### src/rtl/uart_bus_master_if.sv
// Bus-side and UART-side handshake bundle for uart_bus_master.
// master: the command engine's view; slave: the surrounding UART/bus fabric.
interface uart_bus_master_if #(
    parameter int ADDR_WIDTH = 32,
    parameter int DATA_WIDTH = 32
);
    logic [7:0]            i_rx_data;
    logic                  i_rx_data_valid;
    logic [7:0]            o_tx_data;
    logic                  o_tx_data_valid;
    logic                  i_tx_busy;
    logic                  o_bus_en;
    logic                  o_bus_rnw;
    logic [ADDR_WIDTH-1:0] o_bus_address;
    logic [DATA_WIDTH-1:0] o_bus_data_out;
    logic [DATA_WIDTH-1:0] i_bus_data_in;
    logic                  i_bus_data_valid;
    logic                  o_rx_dropped;

    modport master (
        input  i_rx_data, i_rx_data_valid, i_tx_busy, i_bus_data_in, i_bus_data_valid,
        output o_tx_data, o_tx_data_valid, o_bus_en, o_bus_rnw, o_bus_address,
               o_bus_data_out, o_rx_dropped
    );

    modport slave (
        output i_rx_data, i_rx_data_valid, i_tx_busy, i_bus_data_in, i_bus_data_valid,
        input  o_tx_data, o_tx_data_valid, o_bus_en, o_bus_rnw, o_bus_address,
               o_bus_data_out, o_rx_dropped
    );
endinterface

### src/rtl/uart_bus_master.sv
// UART-driven bus initiator: decodes 0x01 write / 0x02 read commands, replies 0xAA, 0xEE or read data.
// Optional read timeout enabled by UART_BUS_MASTER_TIMEOUT_EN.
//   state    | meaning
//   IDLE     | waiting for opcode byte
//   ADDR     | collecting address bytes, MSB first
//   WDATA    | collecting write data bytes, MSB first
//   BUS_REQ  | one-cycle bus request
//   BUS_WAIT | waiting for read data
//   RESP     | sending response bytes to the transmitter
module uart_bus_master #(
    parameter int ADDR_WIDTH     = 32,
    parameter int DATA_WIDTH     = 32,
    parameter int TIMEOUT_CYCLES = 1024
) (
    input  logic              clk,
    input  logic              n_rst,
    uart_bus_master_if.master bus
);
    localparam int AB   = ADDR_WIDTH / 8;
    localparam int DB   = DATA_WIDTH / 8;
    localparam int MAXB = (AB > DB) ? AB : DB;
    localparam int CW   = (MAXB > 1) ? $clog2(MAXB) : 1;

    if ((ADDR_WIDTH % 8) != 0 || (DATA_WIDTH % 8) != 0 || TIMEOUT_CYCLES < 2) begin : g_bad_param
        $error("uart_bus_master: widths must be multiples of 8 and TIMEOUT_CYCLES >= 2");
    end

    typedef enum logic [2:0] {IDLE, ADDR, WDATA, BUS_REQ, BUS_WAIT, RESP} state_t;

    state_t                state, state_nx;
    logic                  is_read;
    logic [CW-1:0]         cnt;
    logic [CW-1:0]         cnt_inc;
    logic [ADDR_WIDTH-1:0] addr_sh, bus_addr, addr_shift;
    logic [DATA_WIDTH-1:0] wdata_sh, bus_dout, wdata_shift, resp_sh;
    logic                  resp_multi;
    logic                  tx_valid;
    logic                  rx_legal, rx_take, addr_last, data_last, resp_last, tx_acc, timeout;

    assign rx_legal    = (bus.i_rx_data == 8'h01) || (bus.i_rx_data == 8'h02);
    assign rx_take     = bus.i_rx_data_valid && (state inside {IDLE, ADDR, WDATA});
    assign addr_last   = (cnt == CW'(AB - 1));
    assign data_last   = (cnt == CW'(DB - 1));
    assign resp_last   = !resp_multi || data_last;
    assign tx_acc      = tx_valid && !bus.i_tx_busy;
    assign cnt_inc     = (cnt == CW'(MAXB - 1)) ? cnt : cnt + 1'b1;
    // Casting the concatenation keeps the low bits, i.e. shifts the new byte in at the LSB.
    assign addr_shift  = ADDR_WIDTH'({addr_sh, bus.i_rx_data});
    assign wdata_shift = DATA_WIDTH'({wdata_sh, bus.i_rx_data});

`ifdef UART_BUS_MASTER_TIMEOUT_EN
    localparam int TW = $clog2(TIMEOUT_CYCLES + 1);
    logic [TW-1:0] tmo_cnt;

    always_ff @(posedge clk or negedge n_rst) begin
        if (!n_rst) begin
            tmo_cnt <= '0;
        end else if (state == BUS_REQ) begin
            tmo_cnt <= TW'(TIMEOUT_CYCLES - 2);
        end else if (state == BUS_WAIT && tmo_cnt != '0) begin
            tmo_cnt <= tmo_cnt - 1'b1;
        end
    end

    assign timeout = (state == BUS_WAIT) && (tmo_cnt == '0);
`else
    assign timeout = 1'b0;
`endif

    always_ff @(posedge clk or negedge n_rst) begin
        if (!n_rst) state <= IDLE;
        else        state <= state_nx;
    end

    always_comb begin
        state_nx = state;
        case (state)
            IDLE:     if (bus.i_rx_data_valid) state_nx = rx_legal ? ADDR : RESP;
            ADDR:     if (bus.i_rx_data_valid && addr_last) state_nx = is_read ? BUS_REQ : WDATA;
            WDATA:    if (bus.i_rx_data_valid && data_last) state_nx = BUS_REQ;
            BUS_REQ:  if (!is_read || bus.i_bus_data_valid) state_nx = RESP;
                      else                                  state_nx = BUS_WAIT;
            BUS_WAIT: if (bus.i_bus_data_valid || timeout) state_nx = RESP;
            RESP:     if (tx_acc && resp_last) state_nx = IDLE;
            default:  state_nx = IDLE;
        endcase
    end

    always_ff @(posedge clk or negedge n_rst) begin
        if (!n_rst) begin
            is_read    <= 1'b0;
            cnt        <= '0;
            addr_sh    <= '0;
            wdata_sh   <= '0;
            bus_addr   <= '0;
            bus_dout   <= '0;
            resp_sh    <= '0;
            resp_multi <= 1'b0;
            tx_valid   <= 1'b0;
        end else begin
            case (state)
                IDLE: if (bus.i_rx_data_valid) begin
                    cnt <= '0;
                    if (rx_legal) begin
                        is_read <= (bus.i_rx_data == 8'h02);
                    end else begin
                        resp_sh    <= DATA_WIDTH'(8'hEE) << (DATA_WIDTH - 8);
                        resp_multi <= 1'b0;
                    end
                end
                ADDR: if (rx_take) begin
                    addr_sh <= addr_shift;
                    cnt     <= addr_last ? '0 : cnt_inc;
                    if (addr_last && is_read) bus_addr <= addr_shift;
                end
                WDATA: if (rx_take) begin
                    wdata_sh <= wdata_shift;
                    cnt      <= data_last ? '0 : cnt_inc;
                    if (data_last) begin
                        bus_addr <= addr_sh;
                        bus_dout <= wdata_shift;
                    end
                end
                BUS_REQ: begin
                    cnt <= '0;
                    if (!is_read) begin
                        resp_sh    <= DATA_WIDTH'(8'hAA) << (DATA_WIDTH - 8);
                        resp_multi <= 1'b0;
                    end else if (bus.i_bus_data_valid) begin
                        resp_sh    <= bus.i_bus_data_in;
                        resp_multi <= 1'b1;
                    end
                end
                BUS_WAIT: begin
                    if (bus.i_bus_data_valid) begin
                        resp_sh    <= bus.i_bus_data_in;
                        resp_multi <= 1'b1;
                    end else if (timeout) begin
                        resp_sh    <= DATA_WIDTH'(8'hEE) << (DATA_WIDTH - 8);
                        resp_multi <= 1'b0;
                    end
                end
                RESP: begin
                    // Valid is only raised from a low cycle, so every accepted byte is followed by a gap.
                    if (tx_acc) begin
                        tx_valid <= 1'b0;
                        resp_sh  <= resp_sh << 8;
                        cnt      <= cnt_inc;
                    end else if (!tx_valid) begin
                        tx_valid <= 1'b1;
                    end
                end
                default: ;
            endcase
        end
    end

    assign bus.o_tx_data       = resp_sh[DATA_WIDTH-1 -: 8];
    assign bus.o_tx_data_valid = tx_valid;
    assign bus.o_bus_en        = (state == BUS_REQ);
    assign bus.o_bus_rnw       = is_read;
    assign bus.o_bus_address   = bus_addr;
    assign bus.o_bus_data_out  = bus_dout;
    assign bus.o_rx_dropped    = bus.i_rx_data_valid && (state inside {BUS_REQ, BUS_WAIT, RESP});
endmodule
### src/flat_wrapper.sv
// flat-port wrapper written by rule: the top's interface ports become plain ports
module uart_bus_master_flat 
#(
    parameter int ADDR_WIDTH     = 32,
    parameter int DATA_WIDTH     = 32,
    parameter int TIMEOUT_CYCLES = 1024
)
  (clk, n_rst, bus_i_rx_data, bus_i_rx_data_valid, bus_i_tx_busy, bus_i_bus_data_in, bus_i_bus_data_valid, bus_o_tx_data, bus_o_tx_data_valid, bus_o_bus_en, bus_o_bus_rnw, bus_o_bus_address, bus_o_bus_data_out, bus_o_rx_dropped);
  uart_bus_master_if #(.ADDR_WIDTH(ADDR_WIDTH), .DATA_WIDTH(DATA_WIDTH)) bus_i ();
  input  logic clk;
  input  logic n_rst;
  input wire logic [$bits(bus_i.i_rx_data)-1:0] bus_i_rx_data;
  input wire logic [$bits(bus_i.i_rx_data_valid)-1:0] bus_i_rx_data_valid;
  input wire logic [$bits(bus_i.i_tx_busy)-1:0] bus_i_tx_busy;
  input wire logic [$bits(bus_i.i_bus_data_in)-1:0] bus_i_bus_data_in;
  input wire logic [$bits(bus_i.i_bus_data_valid)-1:0] bus_i_bus_data_valid;
  output wire logic [$bits(bus_i.o_tx_data)-1:0] bus_o_tx_data;
  output wire logic [$bits(bus_i.o_tx_data_valid)-1:0] bus_o_tx_data_valid;
  output wire logic [$bits(bus_i.o_bus_en)-1:0] bus_o_bus_en;
  output wire logic [$bits(bus_i.o_bus_rnw)-1:0] bus_o_bus_rnw;
  output wire logic [$bits(bus_i.o_bus_address)-1:0] bus_o_bus_address;
  output wire logic [$bits(bus_i.o_bus_data_out)-1:0] bus_o_bus_data_out;
  output wire logic [$bits(bus_i.o_rx_dropped)-1:0] bus_o_rx_dropped;
  assign bus_i.i_rx_data = bus_i_rx_data;
  assign bus_i.i_rx_data_valid = bus_i_rx_data_valid;
  assign bus_i.i_tx_busy = bus_i_tx_busy;
  assign bus_i.i_bus_data_in = bus_i_bus_data_in;
  assign bus_i.i_bus_data_valid = bus_i_bus_data_valid;
  assign bus_o_tx_data = bus_i.o_tx_data;
  assign bus_o_tx_data_valid = bus_i.o_tx_data_valid;
  assign bus_o_bus_en = bus_i.o_bus_en;
  assign bus_o_bus_rnw = bus_i.o_bus_rnw;
  assign bus_o_bus_address = bus_i.o_bus_address;
  assign bus_o_bus_data_out = bus_i.o_bus_data_out;
  assign bus_o_rx_dropped = bus_i.o_rx_dropped;
  uart_bus_master #(.ADDR_WIDTH(ADDR_WIDTH), .DATA_WIDTH(DATA_WIDTH), .TIMEOUT_CYCLES(TIMEOUT_CYCLES)) u_core (.clk(clk), .n_rst(n_rst), .bus(bus_i));
endmodule
### config.mk
export PLATFORM = ihp-sg13g2
export DESIGN_NAME = uart_bus_master_flat
export DESIGN_NICKNAME = d
export VERILOG_FILES = /design/src/rtl/uart_bus_master_if.sv /design/src/rtl/uart_bus_master.sv /design/src/flat_wrapper.sv
export SDC_FILE = /design/constraint.sdc
export NUM_CORES = 1
export LEC_CHECK = 0
export ABC_CLOCK_PERIOD_IN_PS = 1800
export BUFFER_PORTS_ARGS = -buffer_cell sg13g2_buf_2
export CAP_MARGIN = 0
export CORE_MARGIN = 20
export CORE_UTILIZATION = 42
export DETAILED_ROUTE_END_ITERATION = 7
export MAX_ROUTING_LAYER = Metal4
export PLACE_DENSITY_LB_ADDON = 0.12
export SLEW_MARGIN = 10
export SYNTH_ARGS = -nofsm -noshare
export SYNTH_HDL_FRONTEND = slang
export SYNTH_SLANG_ARGS = --single-unit
### constraint.sdc
create_clock -name clk -period 1.8 [get_ports clk]
set_input_delay 0.36 -clock clk [delete_from_list [all_inputs] [get_ports clk]]
set_output_delay 0.36 -clock clk [all_outputs]
set_load 0.01 [all_outputs]
; ---- After elaboration in Yosys (flattened, before gate mapping)
; Index checks and enable logic that the tools add are counted.
[totals]
ff_bits = 160
in_bits = 45
output_inout_bits = 76
wordCells = 92
[op_classes]
addsub = 1
n_eq_ne = 20
muxes = 32
n_reduce_logical = 29
[op_table]
columns = cell, n
row1 = 32-bit 2-to-1 mux, 9
row2 = 32-bit one-hot mux with 4 select lines, 1
row3 = 32-bit one-hot mux with 2 select lines, 1
row4 = 3-bit 2-to-1 mux, 6
row5 = 3-bit one-hot mux with 6 select lines, 1
row6 = "2-bit by 1-bit inequality test with 1-bit output, second input constant", 6
row7 = "2-bit inequality test, second input constant", 6
row8 = 2-bit 2-to-1 mux, 5
row9 = 5-bit AND reduction, 2
row10 = 3-bit AND reduction, 3
row11 = 3-bit nonzero test, 3
row12 = "8-bit by 1-bit equality test with 1-bit output, second input constant", 1
row13 = "8-bit by 2-bit equality test with 1-bit output, second input constant", 1
row14 = 2-bit one-hot mux with 4 select lines, 1
row15 = 4-bit AND reduction, 2
row16 = 4-bit nonzero test, 2
row17 = 1-bit 2-to-1 mux, 7
row18 = "3-bit by 2-bit equality test with 1-bit output, second input constant", 2
row19 = "3-bit equality test, second input constant", 2
row20 = 1-bit logical AND, 6
row21 = 2-bit AND reduction, 2
row22 = "3-bit by 1-bit equality test with 1-bit output, second input constant", 1
row23 = 1-bit zero test, 3
row24 = 3-bit zero test, 1
row25 = other kinds (6), 8

; ---- Longest topological paths before layout
; Gate-level depths: netlist of the first run.
[depth]
ltp_word = 5
mapped_depth = 10
mapped_depth_nobuf = 5

; ---- Worst setup path before layout of the first run
; Ideal clock, no wire load.
[synth_timing]
path_kind = input to register
from = in bus_i_rx_data_valid
to = reg u_core.bus_addr[0], in the netlist u_core.bus.o_bus_address[0]
setup_ns = 0.122
arrival_ns = 1.155
setup_slack_ns = 0.523
path_stages = 7
cell_sequence = nand2b_1 > nor3_1 > buf_2 > nand2_1 > a21oi_2 > buf_8 > mux2_1
[synth_between]
elab_chain_len = 3
elab_cells_between_ends = 4
[synth_rtl]
columns = item, line
row1 = "start, declared", flat_wrapper.sv:13  ; input wire logic [$bits(bus_i.i_rx_data_valid)-1:0] bus_i_rx_data_valid;
row2 = 1-bit logical AND (*), uart_bus_master.sv:41  ; assign rx_take = bus.i_rx_data_valid && (state inside {IDLE, ADDR, WDATA});
row3 = 2-bit by 1-bit inequality test with 1-bit output (no line), -
row4 = 5-bit AND reduction (no line) (*), -
row5 = "end signal, assigned", uart_bus_master.sv:114  ; if (addr_last && is_read) bus_addr <= addr_shift;
row6 = "end signal, assigned", uart_bus_master.sv:120  ; bus_addr <= addr_sh;
row7 = "end, declared", uart_bus_master.sv:34  ; logic [ADDR_WIDTH-1:0] addr_sh, bus_addr, addr_shift;
; Mark *: on every way between the ends. The rest lies on a longest branch, timed or not.
; A chain may end at the register's enable or synchronous reset.

; ---- Worst setup path after layout of the first run
[layout_timing]
from = reg u_core.state[1]
to = out bus_o_rx_dropped
[layout_between]
elab_chain_len = 3
elab_cells_between_ends = 5
[layout_rtl]
columns = item, line
row1 = "start, declared", uart_bus_master.sv:30  ; state_t state, state_nx;
row2 = "start signal, assigned", uart_bus_master.sv:72  ; else state <= state_nx;
row3 = 3-bit by 2-bit equality test with 1-bit output / 3-bit equality test (equally long branches), uart_bus_master.sv:164  ; assign bus.o_rx_dropped = bus.i_rx_data_valid && (state inside {BUS_REQ, BUS_WAIT, RESP});
row4 = 3-bit nonzero test (*), uart_bus_master.sv:164
row5 = 1-bit logical AND (*), uart_bus_master.sv:164
row6 = "end, declared", flat_wrapper.sv:23  ; output wire logic [$bits(bus_i.o_rx_dropped)-1:0] bus_o_rx_dropped;
; Marks and branches as above.

==> qor.yml, run 1 <==
layout:
  layout.area.seq_sq_um: 7840
  drive_above_1_share_pct: 24.9
  fin_nets: 821
  multi_input_area_sq_um: 4560
  insertedDiodeCount: 0
  fin_cells: 774
  fin_util_pct: 53.0
  n_fill_cell: 1558
  synthToLayoutAreaGrowth_pct: 21.7
detailed_routing:
  vias_per_cell: 6.29
  wl_per_cell_microns: 31.1
  drt_wl_total_microns: 24000
  antenna_left: 0
  drt-initial-drc-count: 166
  drc: 0
  vias: 4870
  drt_pass1_iterations: 4
worst_setup_path:
  criticalPathCategory: "flip-flop to primary output"
  r2r_start: "u_core.state[0]$_DFFE_PN0P_"
  arrival_ns: 1.32
  cp-endpoint: "bus_o_rx_dropped"
  crit_start: "u_core.state[1]$_DFFE_PN0P_"
  ff2ff_setup_slack_ns: 0.25
  cp_max_fo: 7
  cp-end-kind: "primary output"
  reg2reg_depth: 10
  timing.rr.end: "u_core.resp_sh[8]$_DFFE_PN0P_"
  cp-start-kind: "flip-flop"
  cp.required_ns: 1.44
global_routing:
  antenna_found_initial: 0
  grt_overflow: 0
  grt_usage_pct: 9.74
  grt_pass1_vias: 5411
  grt_pass1_wl_microns: 37200
  grt_max_degree: 17
floorplan:
  die_w_microns: 216
  taps: 0
  num_io_pins: 121
  start_util_pct: 43.5
  die-area_sq_um: 46600
  fp.dieH_microns: 216
  core_area_sq_um: 29900
  std_cell_rows: 45
synth:
  synth_top_cell_area_share_pct: 60.3
  ys_warn_count: 1
  synthTopCellsByArea: "dfrbpq_1, mux2_1, o21ai_1"
  ys_types: 29
  synth-seq-area-share_pct: 60.3
  synth_largest_area_cell: "dfrbpq_1"
  synth_nets: 603
  syn_area_sq_um: 13000
  synth-seq-cells: 160
  syn_inst: 558
  synth.avg_cell_area_sq_um: 23.3
sta:
  fin_skew_ns: 0.00599
  rsz0062_at_grt: "no"
  drv_fanout: 1
  setup_tns_ns: 0
  tightest_slew_ns: 0.392
  max_freq_mhz: 597
  min_period_ns: 1.68
  hold_viol: 0
  fin_crit_sh_pct: 93.1
  finalSetupViolCount: 0
  fin_ws_ns: 0.124
  finalMaxSlewViolations: 0
  relSlewSlack_pct: 84.4
clocking:
  h-tree-depth: 5
  holdBufCountCts: 0
  cts_buffers: 49
  path_clk_slew_ns: 0.03
  cts_buffer_depth: 3
  cts.sinks: 160
  clk_latency_ns: 0.37
  root_buffer: "buf_8"
  cts_tree: "built"
place:
  dp_hpwl_microns: 18300
  finalWeightedCongestion: 0.686
  dp_cells: 725
  dp_slack_ns: -0.0616
  portBuffers: 120
outcome:
  violations: "fanout limit"
  status: "complete, but fails checks"
run:
  cap_violations: 0
power:
  total_power_mw: 13.2
  ir_drop_v: 0.0102
  p_leak_nw: 1000
  p_per_area_nw_per_um2: 834
hold_path:
  hold_class: "primary input to flip-flop"
-- cells in the mapped netlist (all sizes together) --
library cell / instances
o21ai: 50
mux2: 151
nor4: 4
dfrbpq: 160
inv: 10
and2: 17
a22oi: 21
a221oi: 2
buf: 49
nand2: 13
xor2: 1
nor3: 7
a21oi: 18
or2: 4
nand4: 3
a21o: 14
nor2b: 7
nor2: 13
nand3: 6
nand2b: 5
nand3b: 3
-- cell usage in the layout (no fill, tap or decap), drive strengths merged, types with 7 or more instances in the layout --
master  instances
buf           265
dfrbpq        160
mux2          151
o21ai          50
a22oi          21
a21oi          18
and2           17
a21o           14
nand2          13
nor2           13
inv            10
nor3            7
nor2b           7
-- repair_timing --
item,CTS,global route
setup endpoints to repair,1,1
setup buffers,0,0
endpoints found under the hold margin,0,0
resized for setup,1,1
-- cell families (layout without fill, tap and decap cells) --
family                    Yosys count  in the layout  synth area share, %
DFF                               160            160                 60.3
and+or+nand+nor                    82             82                 5.71
buffers and inverters              59            275                 4.73
muxes                             151            151                 21.1
AOI/OAI and AO/OA                 105            105                 8.13
xor gates and xnor gates            1              1                0.112
-- area by class of cell --
type	count	area share (%)
multi-input cells	339	28.8
flip-flops and latches	160	49.5
inverters	10	0.355
repair buffers	216	11.8
clock buffers	49	9.50
-- critical path, stage by stage (launching register included) --
cell      delay [ns]
dfrbpq_1        0.19
buf_1           0.13
nand2b_1        0.21
nor2_2          0.18
o21ai_1         0.10
inv_1           0.05
buf_2           0.09
-- worst min-delay path by stage --
stage / start / endpoint / slack (ns) / depth (start not counted)
after detailed placement: u_core.resp_sh[10]$_DFFE_PN0P_ / u_core.resp_sh[10]$_DFFE_PN0P_ / 0.29 / 2
after CTS: bus_i_bus_data_in[26] / u_core.resp_sh[26]$_DFFE_PN0P_ / 0.18 / 3
after global placement: u_core.resp_sh[22]$_DFFE_PN0P_ / u_core.resp_sh[22]$_DFFE_PN0P_ / 0.28 / 2
final: bus_i_bus_data_in[26] / u_core.resp_sh[26]$_DFFE_PN0P_ / 0.20 / 3
after floorplan: u_core.resp_multi$_DFFE_PN0P_ / u_core.resp_multi$_DFFE_PN0P_ / 0.27 / 2
after global routing: bus_i_bus_data_in[26] / u_core.resp_sh[26]$_DFFE_PN0P_ / 0.19 / 3
-- flip-flops by register name (all words and copies together) (netlist names), 2 cells and up --
signal                     flops
u_core.addr_sh                32
u_core.bus.o_bus_address      32
u_core.bus.o_bus_data_out     32
u_core.cnt                     2
u_core.resp_sh                32
u_core.state                   3
u_core.wdata_sh               24
-- power breakdown --
| group | switching [mW] | internal (mW) |
|---|---|---|
| combinational | 1.16 | 1.33 |
| clock | 1.16 | 2.63 |
| sequential | 0.514 | 6.40 |
-- layer usage --
| metal | track usage, % | wire (microns) |
|---|---|---|
| Metal2 | 17.0 | 12600 |
| Metal3 | 11.7 | 11100 |
| Metal4 | 0 | 361 |
| Metal5 | - | 0 |
-- stage by stage --
stage	hold slack (ns)	cell area, sq um
2_1_floorplan	0.267	13000
3_3_place_gp	0.284	14300
3_5_place_dp	0.288	14300
4_1_cts	0.184	15800
5_1_grt	0.188	15800
6_report	0.203	15800
Note: power is estimated with default switching activity, not from simulation.
==> run 2, diff against run 1 <==
--- a/config.mk
+++ b/config.mk
@@ -12,7 +12,6 @@
 export CORE_UTILIZATION = 42
 export DETAILED_ROUTE_END_ITERATION = 7
 export MAX_ROUTING_LAYER = Metal4
-export PLACE_DENSITY_LB_ADDON = 0.12
 export SLEW_MARGIN = 10
 export SYNTH_ARGS = -nofsm -noshare
 export SYNTH_HDL_FRONTEND = slang
==> run 2 against run 1 <==
The flow still finishes with violations (fanout limit); core utilization down 0.27 points; register-to-register slack worse by 0.04 ns; critical path depth unchanged; sequential cell count unchanged; count of clock-buffer cells in the layout unchanged; setup slack worse by 0.014 ns; wire length up 0.85%; combinational power down 2%; critical path type unchanged; critical endpoint unchanged.
==> qor.yml, run 2 (synthesis results as in run 1) <==
clocking:
  cts.sinks: 160
  cts_resized: 0
  cts_buffer_depth: 3
  holdBufCountCts: 0
  root_buffer: "buf_8"
  cts_setup_buffers: 0
  clk_latency_ns: 0.37
  cts_tree: "built"
  h-tree-depth: 5
  cts_buffers: 49
  path_clk_slew_ns: 0.03
place:
  finalWeightedCongestion: 0.691
  portBuffers: 120
  dp_hpwl_microns: 18600
detailed_routing:
  drt_wl_total_microns: 24300
  vias_per_cell: 6.41
  vias: 4896
  drt-initial-drc-count: 215
  wl_per_cell_microns: 31.7
  drt_pass1_iterations: 4
  antenna_left: 0
  drc: 0
power:
  p_leak_nw: 1010
  p_per_area_nw_per_um2: 834
  total_power_mw: 13.1
  ir_drop_v: 0.0411
sta:
  finalMaxSlewViolations: 0
  rsz0062_at_grt: "no"
  whs_ns: 0.207
  drv_fanout: 1
  tightest_slew_ns: 0.384
  fin_crit_sh_pct: 93.9
  max_freq_mhz: 592
  relSlewSlack_pct: 84.7
  hold_viol: 0
  finalSetupViolCount: 0
  min_period_ns: 1.69
  setup_tns_ns: 0
  fin_skew_ns: 0.00592
worst_setup_path:
  cp.required_ns: 1.44
  criticalPathCategory: "flip-flop to primary output"
  cp_cell_sequence: "buf_1 > nand2b_1 > nor2_1 > o21ai_1 > inv_1 > buf_2"
  crit_path_max_incr_delay_ns: 0.23
  path_buf_inv: 3
  cp_max_fo: 7
  arrival_ns: 1.33
  cp-end-kind: "primary output"
  critical_path.top_delay_family: "simple AND/OR/NAND/NOR gates"
  critPathSlowestCell: "dfrbpq_1"
  cp-start-kind: "flip-flop"
outcome:
  status: "complete, but fails checks"
  violations: "fanout limit"
global_routing:
  grt_usage_pct: 9.75
  grt_pass1_vias: 5332
  grt_overflow: 0
  grt_pass1_wl_microns: 37600
  grt_max_degree: 17
  antenna_found_initial: 0
floorplan:
  start_util_pct: 43.5
  die-area_sq_um: 46600
  fp.dieH_microns: 216
  core_area_sq_um: 29900
  num_io_pins: 121
  std_cell_rows: 45
  taps: 0
  die_w_microns: 216
run:
  cap_violations: 0
layout:
  drive_above_1_share_pct: 24.7
  synthToLayoutAreaGrowth_pct: 21.1
  layout_commonest_cell: "dfrbpq_1"
  fin_util_pct: 52.7
  final_cell_mix: "dfrbpq_1, mux2_1, buf_2"
  insertedDiodeCount: 0
  fin_nets: 811
hold_path:
  hold_class: "primary input to flip-flop"
[run 2: report_power, final]
group	internal [mW]	switching, mW	total (mW)
sequential	6.40	0.512	6.91
clock	2.63	1.14	3.78
combinational	1.27	1.18	2.45
[run 2: area by class of cell]
type / instances / area, sq um
fillers: 1574 / 14100
clock buffers: 49 / 1500
flip-flops and latches: 160 / 7840
inverters: 10 / 56.2
repair buffers: 206 / 1790
multi-input cells: 339 / 4550
[run 2: final timing paths]
path | start | end | slack [ns] | cells past startpoint
worst max register to register | u_core.state[1]$_DFFE_PN0P_ | u_core.resp_sh[8]$_DFFE_PN0P_ | 0.21 | 7
worst min-delay path | bus_i_bus_data_in[11] | u_core.resp_sh[11]$_DFFE_PN0P_ | 0.21 | 3
min in group asynchronous | n_rst | u_core.addr_sh[28]$_DFFE_PN0P_ | 0.40 | 2
worst min register to register | u_core.wdata_sh[0]$_DFFE_PN0P_ | u_core.wdata_sh[0]$_DFFE_PN0P_ | 0.29 | 2
max in group asynchronous | n_rst | u_core.addr_sh[6]$_DFFE_PN0P_ | 0.95 | 4
worst max-delay path | u_core.state[1]$_DFFE_PN0P_ | bus_o_rx_dropped | 0.11 | 6
[run 2: through the flow]
| step | setup slack (ns) | instance area [sq um] | std cells |
|---|---|---|---|
| 2_1_floorplan | 0.523 | 13000 | 558 |
| 6_report | 0.110 | 15700 | 764 |
| 5_1_grt | 0.00613 | 15700 | 764 |
| 4_1_cts | 0.105 | 15700 | 764 |
| 3_5_place_dp | 0.144 | 14200 | 715 |
| 3_3_place_gp | 0.193 | 14200 | 715 |
[run 2: per-layer routing]
| layer | routed length [microns] | vias to the layer above | global-route usage (%) |
|---|---|---|---|
| Metal2 | 12700 | 2254 | 17.5 |
| Metal3 | 10900 | 110 | 11.3 |
| Metal1 | - | 2532 | - |
| Metal5 | 0 | - | - |
| Metal4 | 576 | 0 | 0.0478 |
[run 2: worst reg2reg max path: stages, from the launching register on]
cell and delay, ns:
dfrbpq_1 0.23, buf_1 0.15, nor2b_1 0.16, a22oi_1 0.15, nor2b_1 0.34, buf_1 0.23, a22oi_1 0.10, o21ai_1 0.10
==> run 3, diff against run 2 <==
--- a/config.mk
+++ b/config.mk
@@ -5,6 +5,7 @@
 export SDC_FILE = /design/constraint.sdc
 export NUM_CORES = 1
 export LEC_CHECK = 0
+export ABC_AREA = 1
 export ABC_CLOCK_PERIOD_IN_PS = 1800
 export BUFFER_PORTS_ARGS = -buffer_cell sg13g2_buf_2
 export CAP_MARGIN = 0
==> run 3 against run 2 <==
The run still ends with fanout limit unresolved; clock skew up 0.0057 ns; combinational power up 37%; non-clock buffer count up 28; worst hold slack better by 0.043 ns; largest cell class unchanged.
==> qor.yml, run 3 <==
worst_setup_path:
  cp-end-kind: "primary output"
  cp_cell_sequence: "buf_1 > nand2_2 > nor2_2 > nor2_1 > nor2_1 > buf_2"
  crit_path_max_incr_delay_ns: 0.26
  cp.required_ns: 1.44
  arrival_ns: 1.26
  criticalPathCategory: "flip-flop to primary output"
  cp_max_fo: 7
  crit_top_cell: "nor2_1"
  critPathSlowestCell: "dfrbpq_1"
  cp-start-kind: "flip-flop"
clocking:
  cts.sinks: 160
  h-tree-depth: 5
  root_buffer: "buf_8"
  cts_buffer_depth: 3
  clk_latency_ns: 0.37
  cts_tree: "built"
  holdBufCountCts: 0
  cts_buffers: 49
  path_clk_slew_ns: 0.02
detailed_routing:
  vias_per_cell: 5.62
  vias: 6334
  antenna_left: 0
  drt_pass1_iterations: 4
  drt_wl_total_microns: 27800
  drt-initial-drc-count: 199
  drc: 0
  wl_per_cell_microns: 24.7
global_routing:
  grt_pass1_vias: 6707
  grt_max_degree: 17
  antenna_found_initial: 0
  grt_usage_pct: 10.3
  grt_pass1_wl_microns: 44000
  grt_overflow: 0
floorplan:
  die_w_microns: 224
  num_io_pins: 121
  fp.dieH_microns: 224
  taps: 0
  std_cell_rows: 47
  start_util_pct: 43.5
  die-area_sq_um: 50100
  core_area_sq_um: 32600
sta:
  hold_viol: 0
  rsz0062_at_grt: "no"
  tightest_slew_ns: 0.400
  fin_ws_ns: 0.176
  fin_crit_sh_pct: 90.2
  fin_skew_ns: 0.0116
  max_freq_mhz: 616
  finalSetupViolCount: 0
  setup_tns_ns: 0
  drv_fanout: 1
  finalMaxSlewViolations: 0
  min_period_ns: 1.62
  relSlewSlack_pct: 84.0
layout:
  synthToLayoutAreaGrowth_pct: 18.8
  n_fill_cell: 1884
  fin_cells: 1127
  fin_util_pct: 51.7
  final_cell_mix: "nand2_1, dfrbpq_1, buf_2"
  fin_nets: 1174
  insertedDiodeCount: 0
  drive_above_1_share_pct: 18.6
  layout_commonest_cell: "nand2_1"
place:
  dp_cells: 1075
  dp_hpwl_microns: 21400
  portBuffers: 120
  finalWeightedCongestion: 0.674
  dp_slack_ns: 0.126
synth:
  yosysMostFrequentCell: "nand2_1"
  syn_inst: 908
  synth_largest_area_cell: "dfrbpq_1"
  synthTopCellsByCount: "nand2_1, dfrbpq_1, o21ai_1"
  synth-seq-cells: 160
  synth_top_cell_area_share_pct: 55.3
  synth.avg_cell_area_sq_um: 15.6
  ys_warn_count: 1
  ys_types: 26
  synthTopCellsByArea: "dfrbpq_1, nand2_1, o21ai_1"
  synth-main-ff-cell: "dfrbpq_1"
  synth-seq-area-share_pct: 55.3
  syn_area_sq_um: 14200
  synth_nets: 953
outcome:
  violations: "fanout limit"
  status: "complete, but fails checks"
run:
  cap_violations: 0
power:
  p_per_area_nw_per_um2: 869
  ir_drop_v: 0.0150
  p_leak_nw: 1080
hold_path:
  hold_class: "primary input to flip-flop"
-- run 3: layer usage --
metal / part of all wire (%) / vias to the layer above / wire length, microns / global-route usage, %
Metal5: 0 / - / 0 / -
Metal4: 0.78 / 0 / 216 / 0
Metal3: 46 / 39 / 12900 / 12.4
Metal2: 53 / 2847 / 14700 / 18.0
Metal1: - / 3448 / - / -
-- run 3: critical path: cells and delay by family, from the launching register on --
| family | cells | cell delay, ns |
|---|---|---|
| flops | 1 | 0.26 |
| buf+inv | 2 | 0.27 |
| simple gates | 4 | 0.37 |
-- run 3: worst paths after layout --
path	startpoint	endpoint	slack [ns]	cells after the start
min in group asynchronous	n_rst	u_core.bus.o_bus_rnw$_DFFE_PN0P_	0.29	2
max	u_core.state[0]$_DFFE_PN0P_	bus_o_rx_dropped	0.18	6
max reg2reg	u_core.state[2]$_DFFE_PN0P_	u_core.bus.o_bus_address[3]$_DFFE_PN0P_	0.18	9
min reg2reg	u_core.bus.o_bus_data_out[11]$_DFFE_PN0P_	u_core.bus.o_bus_data_out[11]$_DFFE_PN0P_	0.28	2
max in group asynchronous	n_rst	u_core.bus.o_bus_data_out[22]$_DFFE_PN0P_	0.98	4
min	bus_i_rx_data[1]	u_core.bus.o_bus_rnw$_DFFE_PN0P_	0.25	3
-- run 3: report_power, final --
| group | switching [mW] | total (mW) | internal, mW |
|---|---|---|---|
| registers | 0.615 | 7.50 | 6.88 |
| clock network | 1.16 | 3.79 | 2.63 |
| logic | 2.02 | 3.36 | 1.34 |
-- run 3: logic make-up after synthesis --
group,Yosys count,synth area share [%]
muxes,8,1.02
and+or+nand+nor,424,23.3
buffers and inverters,125,8.06
xor gates and xnor gates,1,0.102
AOI/OAI and AO/OA,190,12.2
DFF,160,55.3
-- run 3: area by class of cell --
type | instances | area, sq um | area share, %
Multi-Input combinational cell | 623 | 5200 | 30.8
Sequential cell | 160 | 7840 | 46.5
Clock buffer | 49 | 1500 | 8.93
Inverter | 61 | 347 | 2.06
Timing Repair Buffer | 234 | 1960 | 11.6
-- run 3: what timing repair did --
item / CTS / global route
endpoints found under the setup margin: 1 / 1
resized for setup: 0 / 1
setup buffers: 1 / 2
hold endpoints to repair: 0 / 0
pin swaps: 1 / 1
-- run 3: through the flow --
step	hold WS [ns]	power (mW)	instance area, sq um
after CTS	0.237	14.7	16800
final	0.250	14.6	16900
after global placement	0.277	10.8	15300
after global routing	0.222	15.4	16900
after detailed placement	0.280	10.9	15300
after floorplan	0.267	9.91	14200
